==> src/rtl/sub_serial8.sv <==
// Multi-cycle subtractor: computes a - b - bin one 8-bit slice per clock, LSB slice first,
// with a registered borrow between slices and a valid/ready handshake on both sides.
module sub_serial8 #(
    parameter int unsigned WIDTH = 32
) (
    input  logic             clk,
    input  logic             rst,
    input  logic             in_valid,
    output logic             in_ready,
    input  logic [WIDTH-1:0] a,
    input  logic [WIDTH-1:0] b,
    input  logic             bin,
    output logic             out_valid,
    input  logic             out_ready,
    output logic [WIDTH-1:0] diff,
    output logic             bout,
    output logic             zero,
    output logic             ovf
);

    localparam int unsigned SLICES = WIDTH / 8;
    localparam int unsigned CntW   = (SLICES > 1) ? $clog2(SLICES) : 1;

    typedef enum logic [1:0] {StIdle, StRun, StDone} state_e;

    state_e            state_q, state_d;
    logic [WIDTH-1:0]  a_q, a_d;
    logic [WIDTH-1:0]  b_q, b_d;
    logic [WIDTH-1:0]  diff_q, diff_d;
    logic [CntW-1:0]   cnt_q, cnt_d;
    logic              borrow_q, borrow_d;
    logic              nz_q, nz_d;
    logic              a_msb_q, a_msb_d;
    logic              b_msb_q, b_msb_d;
    logic              bout_q, bout_d;
    logic              zero_q, zero_d;
    logic              ovf_q, ovf_d;

    logic [7:0]        a8, b8, d8;
    logic [8:0]        sum9;
    logic              borrow_nxt;
    logic              last;
    logic [WIDTH+7:0]  diff_sh;

    always_comb begin
        state_d  = state_q;
        a_d      = a_q;
        b_d      = b_q;
        diff_d   = diff_q;
        cnt_d    = cnt_q;
        borrow_d = borrow_q;
        nz_d     = nz_q;
        a_msb_d  = a_msb_q;
        b_msb_d  = b_msb_q;
        bout_d   = bout_q;
        zero_d   = zero_q;
        ovf_d    = ovf_q;

        // a - b - br == a + ~b + ~br; carry-out of that sum is the inverted borrow
        a8         = a_q[7:0];
        b8         = b_q[7:0];
        sum9       = {1'b0, a8} + {1'b0, ~b8} + {8'd0, ~borrow_q};
        d8         = sum9[7:0];
        borrow_nxt = ~sum9[8];
        last       = (cnt_q == CntW'(SLICES - 1));
        diff_sh    = {d8, diff_q};

        case (state_q)
            StIdle: begin
                if (in_valid) begin
                    a_d      = a;
                    b_d      = b;
                    borrow_d = bin;
                    cnt_d    = '0;
                    nz_d     = 1'b0;
                    a_msb_d  = a[WIDTH-1];
                    b_msb_d  = b[WIDTH-1];
                    state_d  = StRun;
                end
            end
            StRun: begin
                a_d      = a_q >> 8;
                b_d      = b_q >> 8;
                borrow_d = borrow_nxt;
                diff_d   = diff_sh[WIDTH+7:8];
                nz_d     = nz_q | (|d8);
                if (last) begin
                    bout_d  = borrow_nxt;
                    zero_d  = ~(nz_q | (|d8));
                    ovf_d   = (a_msb_q ^ b_msb_q) & (d8[7] ^ a_msb_q);
                    state_d = StDone;
                end else begin
                    cnt_d = cnt_q + CntW'(1);
                end
            end
            StDone: begin
                if (out_ready) begin
                    state_d = StIdle;
                end
            end
            default: state_d = StIdle;
        endcase
    end

    always_ff @(posedge clk) begin
        if (rst) begin
            state_q  <= StIdle;
            a_q      <= '0;
            b_q      <= '0;
            diff_q   <= '0;
            cnt_q    <= '0;
            borrow_q <= 1'b0;
            nz_q     <= 1'b0;
            a_msb_q  <= 1'b0;
            b_msb_q  <= 1'b0;
            bout_q   <= 1'b0;
            zero_q   <= 1'b0;
            ovf_q    <= 1'b0;
        end else begin
            state_q  <= state_d;
            a_q      <= a_d;
            b_q      <= b_d;
            diff_q   <= diff_d;
            cnt_q    <= cnt_d;
            borrow_q <= borrow_d;
            nz_q     <= nz_d;
            a_msb_q  <= a_msb_d;
            b_msb_q  <= b_msb_d;
            bout_q   <= bout_d;
            zero_q   <= zero_d;
            ovf_q    <= ovf_d;
        end
    end

    assign in_ready  = (state_q == StIdle);
    assign out_valid = (state_q == StDone);
    assign diff      = diff_q;
    assign bout      = bout_q;
    assign zero      = zero_q;
    assign ovf       = ovf_q;

endmodule

==> config.mk <==
export PLATFORM = asap7
export DESIGN_NAME = sub_serial8
export DESIGN_NICKNAME = d
export VERILOG_FILES = /design/src/rtl/sub_serial8.sv
export SDC_FILE = /design/constraint.sdc
export NUM_CORES = 1
export LEC_CHECK = 0
export ABC_AREA = 1
export BUFFER_PORTS_ARGS = -buffer_cell BUFx2_ASAP7_75t_R
export CAP_MARGIN = 20
export CORE_MARGIN = 1
export CORE_UTILIZATION = 35
export CORNER = TC
export CTS_CLUSTER_SIZE = 20
export DETAILED_ROUTE_END_ITERATION = 8
export PLACE_DENSITY = 0.67
export SETUP_SLACK_MARGIN = 5.0
export SYNTH_ARGS = -nofsm -noshare
export SYNTH_HDL_FRONTEND = slang
export SYNTH_SLANG_ARGS = --single-unit
==> constraint.sdc <==
# times in ps, capacitances in fF
create_clock -name clk -period 430 [get_ports clk]
set_clock_uncertainty 5 [all_clocks]
set_input_delay 21.5 -clock clk [delete_from_list [all_inputs] [get_ports clk]]
set_output_delay 21.5 -clock clk [all_outputs]
set_load 2 [all_outputs]
# Word level (Yosys, flattened, before mapping)
# Cells that the tools add are included.
dict set report word_totals {
  reg_bits 107
  elab_cells 53
  output_inout_bits 37
  input_bits 69
}
dict set report op_classes {
  mux 15
  n_eq_ne 7
  addsub 3
  n_bitwise 8
  reduce_logical 8
}
# op n
set ops {}
lappend ops {{$pmux W32 S2} 2}
lappend ops {{$mux W32} 2}
lappend ops {{$mux W2} 5}
lappend ops {{$add A8 B8 Y9} 1}
lappend ops {{$add A9 B1 Y9} 1}
lappend ops {{$not A8 Y8} 1}
lappend ops {{$reduce_or A8 Y1} 1}
lappend ops {{$ne A2 B2 Y1 const B} 3}
lappend ops {{$pmux W2 S3} 1}
lappend ops {{$reduce_and A2 Y1} 3}
lappend ops {{$reduce_and A3 Y1} 2}
lappend ops {{$eq A2 B2 Y1 const B} 2}
lappend ops {{$pmux W1 S2} 2}
lappend ops {{$pmux W2 S2} 1}
lappend ops {{$not A1 Y1} 3}
lappend ops {{$add A2 B1 Y2 const B} 1}
lappend ops {{$eq A2 B1 Y1 const B} 1}
lappend ops {{$logic_not A2 Y1} 1}
lappend ops {{$mux W1} 2}
lappend ops {{$ne A2 B1 Y1 const B} 1}
lappend ops {{$reduce_bool A2 Y1} 1}
lappend ops {{$xor A1 B1 Y1} 2}
lappend ops {{$and A1 B1 Y1} 1}
lappend ops {{$or A1 B1 Y1} 1}

# Depth between registers and ports, before layout
dict set report logic_depth {
  ltp_word 6
  depth_mapped 12
  depth_no_buf 12
}

# Least setup slack after synthesis
# OpenSTA, ideal clock, no wires.
dict set report synth_timing {
  kind {register to register}
  startpoint {register b_q[0]}
  endpoint {register nz_q}
  path_stages_with_launch 11
  setup_ps 21.5
  t_arrival_ps 292.1
  t_required_ps 403.5
  n_path_buf 0
  synth_period_minus_slack_ps 318.6
  slack_ps 111.4
  path_cell_list {DFFHQNx1 FAx1 FAx1 INVx1 XOR2x2 NOR2x1 OAI21x1 AOI21x1 NAND2x1 OAI21x1 AOI21x1}
}
dict set report synth_via {
  elab_chain_cells 6
}
# element line_no
set synth_rtl {}
lappend synth_rtl {{start, declared} 28} ;# logic [WIDTH-1:0] b_q, b_d;
lappend synth_rtl {{start signal, assigned} 109} ;# b_q <= '0;
lappend synth_rtl {{start signal, assigned} 122} ;# b_q <= b_d;
lappend synth_rtl {{$not A8 Y8} 62} ;# sum9 = {1'b0, a8} + {1'b0, ~b8} + {8'd0, ~borrow_q};
lappend synth_rtl {{$add A8 B8 Y9} 62}
lappend synth_rtl {{$add A9 B1 Y9} 62}
lappend synth_rtl {{$reduce_or A8 Y1} 86} ;# nz_d = nz_q | (|d8);
lappend synth_rtl {{$or A1 B1 Y1} 86}
lappend synth_rtl {{$pmux W1 S2} 68} ;# case (state_q)
lappend synth_rtl {{end signal, assigned} 126} ;# nz_q <= nz_d;
lappend synth_rtl {{end, declared} 32} ;# logic nz_q, nz_d;
# No other way between the ends.
# A chain may end at the register's enable or synchronous reset.

# Worst setup path after layout
dict set report layout_timing {
  startpoint {register state_q[0]}
  endpoint {output port out_valid}
}
dict set report layout_via {
  elab_chain_cells 1
}
# element line_no
set layout_rtl {}
lappend layout_rtl {{start, declared} 26} ;# state_e state_q, state_d;
lappend layout_rtl {{start signal, assigned} 107} ;# state_q <= StIdle;
lappend layout_rtl {{start signal, assigned} 120} ;# state_q <= state_d;
lappend layout_rtl {{$eq A2 B2 Y1} 136} ;# assign out_valid = (state_q == StDone);
lappend layout_rtl {{end, declared} 13} ;# output logic out_valid,
# No other way between the ends.

==> key figures <==
Floorplan
  – Total die area: 291 µm²
  – Row Count: 55
  – Initial Util: 0.356
  – IO Pins: 106
  – Die Wd: 17.1 µm
  – Die height: 17.1 µm
  – Core area: 223 µm²

Place
  – DP HPWL: 1090 µm
  – Port Buffers: 105
  – Routability congestion estimate: 0.521
  – Dpl cells: 819

Critical path
  – Crit-path cells: INVx1, NOR2x1, BUFx2
  – Reg-to-reg setup timing slack: 93 ps
  – Critical-path top delay cell: INVx1
  – Critical Path Sink: out_valid
  – CP Max Fanout: 26
  – Slowest stage delay, CP: 98 ps
  – Startpoint Class: flip-flop
  – Origin of the worst setup path: state_q[0]
  – CP Class: reg2out
  – Worst reg-to-reg path cell count: 10
  – Critical path arrival: 313 ps
  – R2r startpoint: b_q[0]
  – Worst Setup End Kind: output pin
  – Worst reg2reg path endpoint: nz_q
  – Worst Path Required: 404 ps

Finish
  – Ant. Diodes: 0
  – Layout Nets: 880
  – Post-route insts no fill: 924
  – Synthesis-to-finish area growth: 21.6%
  – Fin util: 0.432
  – Share of layout cells above drive strength 1: 0.484

Detailed routing
  – Residual DRC: 0
  – Vias per cell: 6.31
  – Drt first pass iters: 3
  – M2 wire length: 648 µm
  – Routed wire per std cell: 1.72 µm
  – Routed vias: 5828
  – WL M4: 153 µm
  – Iter 0 DRT Violations: 145
  – Antenna-violating nets left: 0
  – Total wire length: 1590 µm
  – WL M3: 746 µm

STA
  – Final setup fails: 0
  – Setup TNS Final: 0 ps
  – Crit path time final: 339 ps
  – Worst-Margin Slew: 193 ps
  – Hold Fails Final Rpt: 0
  – Unrepaired setup endpoints after global routing: no
  – Maximum clock frequency: 2950 MHz
  – Final worst-path cycle share: 0.789
  – Final Max Slew Viols: 0
  – Slew margin rel.: 0.397
  – Hold slack: 3.90 ps

Pwr
  – VDD IR max: 2.57 mV
  – Total Power: 0.000726 W
  – Power density cells: 7540 mW/mm²
  – LEAKAGE: 81.6 nW

Global routing
  – Grt total ovfl: 0
  – Global Route Usage Sum: 0.0686
  – First-pass GRT wire length: 2600 µm
  – Vias in the first global route: 5496
  – Pin count of the biggest net entering global routing: 95

CTS
  – Post-CTS Setup Inserts: 0
  – Clock transition at path regs: 33 ps
  – CTS tree: done
  – Worst skew pair latency: 69 ps
  – H-tree depth: 3
  – Max Root-Sink Buffers: 2
  – CTS buffer count: 9
  – Clock root buffer master: BUFx4
  – CTS Sinks: 107

Min path
  – Worst min path class: in2reg

Synthesis
  – Top FF cell, synth: DFFHQNx1
  – Synth Net Count: 712
  – Async S/R FF share, synth: 0
  – Average size of a mapped cell: 0.124 µm²
  – #FFs+latches synth: 107
  – Post-Synthesis Cells: 641
  – Synth unique cells: 33
  – Synth Cell Area: 79.3 µm²
  – Synth Warn #: 1
  – Post-synthesis sequential area ratio: 0.393

Status
  – Status: finished, final reports clean

Job
  – Max-cap violation count: 0
[area by class of cell]
type | count | area (µm²)
Timing Repair Buffer | 202 | 15.0
Multi-Input combinational cell | 396 | 40.4
Inverter | 93 | 4.20
Fill cell | 1110 | 127
Clock buffer | 10 | 1.12
Sequential cell | 107 | 31.2
Clock inverter | 6 | 1.24
Tap cell | 110 | 3.21
[registers in the layout (all words and copies together), names as in the netlist]
name and flops:
ovf 1, state_q 2, nz_q 1, b_msb_q 1
a_msb_q 1, cnt_q 2, borrow_q 1, zero 1
bout 1, b_q 32, diff 32, a_q 32
[worst min path at each step]
| stage | startpoint | end | slack, ps | cells after the start |
|---|---|---|---|---|
| floorplan | b[31] | b_q[31] | 31 | 2 |
| global placement | rst | b_q[31] | 52 | 2 |
| detailed placement | rst | b_q[31] | 52 | 2 |
| CTS | a[0] | a_q[0] | 0.2 | 4 |
| global route | a[7] | a_q[7] | 0.05 | 4 |
| finish | rst | ovf | 4 | 5 |
[kinds of logic (layout without fill, tap and decap cells)]
logic type	count (synthesis)	in the layout	synth area share
AND/OR/NAND/NOR	142	142	0.165
AO/OA/AOI/OAI	237	237	0.309
flip-flops	107	107	0.393
buffers and inverters	138	311	0.0971
XOR/XNOR	14	14	0.0287
adder cells (fa/ha/maj)	3	3	0.00680
[layer usage]
layer / share of wire / global-route usage
M2: 0.41 / 0.156
M3: 0.47 / 0.135
M4: 0.096 / 0.0288
M5: 0.025 / 0.0143
M6: 0 / 0
M7: 0 / 0
[metrics by stage]
| step | cell area, µm² | worst slack, ps |
|---|---|---|
| CTS | 95.7 | 90.0 |
| floorplan | 79.3 | 111 |
| detailed placement | 87.6 | 95.8 |
| finish | 96.4 | 90.9 |
| global route | 96.4 | 74.3 |
| global placement | 87.6 | 100 |
[layout by cell type (no fill, tap or decap), types with 2 or more instances in the layout]
master / n
DFFHQNx1: 107
NAND2x2: 2
AND3x1: 27
AND2x2: 17
INVx1: 87
AOI21x1: 19
NAND3x1: 4
INVx3: 5
XNOR2x2: 6
INVx2: 3
OA211x2: 30
FAx1: 2
OA21x2: 102
XOR2x2: 6
AO32x1: 14
BUFx2: 194
BUFx3: 5
OAI21x1: 10
NOR2x1: 41
NAND2x1: 44
NOR2x2: 3
OR2x2: 2
BUFx4: 9
BUFx6f: 3
AO21x1: 58
[report_power, final]
part | switching, W | internal, W | total, W
Combinational | 0.000111 | 0.000107 | 0.000218
Clock | 0.000109 | 0.0000576 | 0.000167
Sequential | 0.0000163 | 0.000325 | 0.000342
Total | 0.000236 | 0.000490 | 0.000726
[worst max-delay path, delay by kind of cell, from the launching register on]
kind	cells	cell delay [ps]
buffers and inverters	2	131
flip-flops	1	75
AND/OR/NAND/NOR	1	35
[cells in the mapped netlist (10+ instances only)]
library cell,number,area [µm²]
DFFHQNx1,107,31.2
BUFx2,35,2.55
AOI21x1,19,2.22
NAND2x1,44,3.85
OA21x2,102,10.4
INVx1,88,3.85
OA211x2,30,3.50
AND2x2,17,1.49
NOR2x1,41,3.59
AO21x1,59,5.16
AO32x1,14,1.63
AND3x1,27,2.36
OAI21x1,10,1.17
[repair_timing]
item	in CTS	in global routing
resized for setup	0	0
endpoints found under the hold margin	63	9
hold buffers	80	9
No activity file was read; power rests on OpenSTA's default activity.
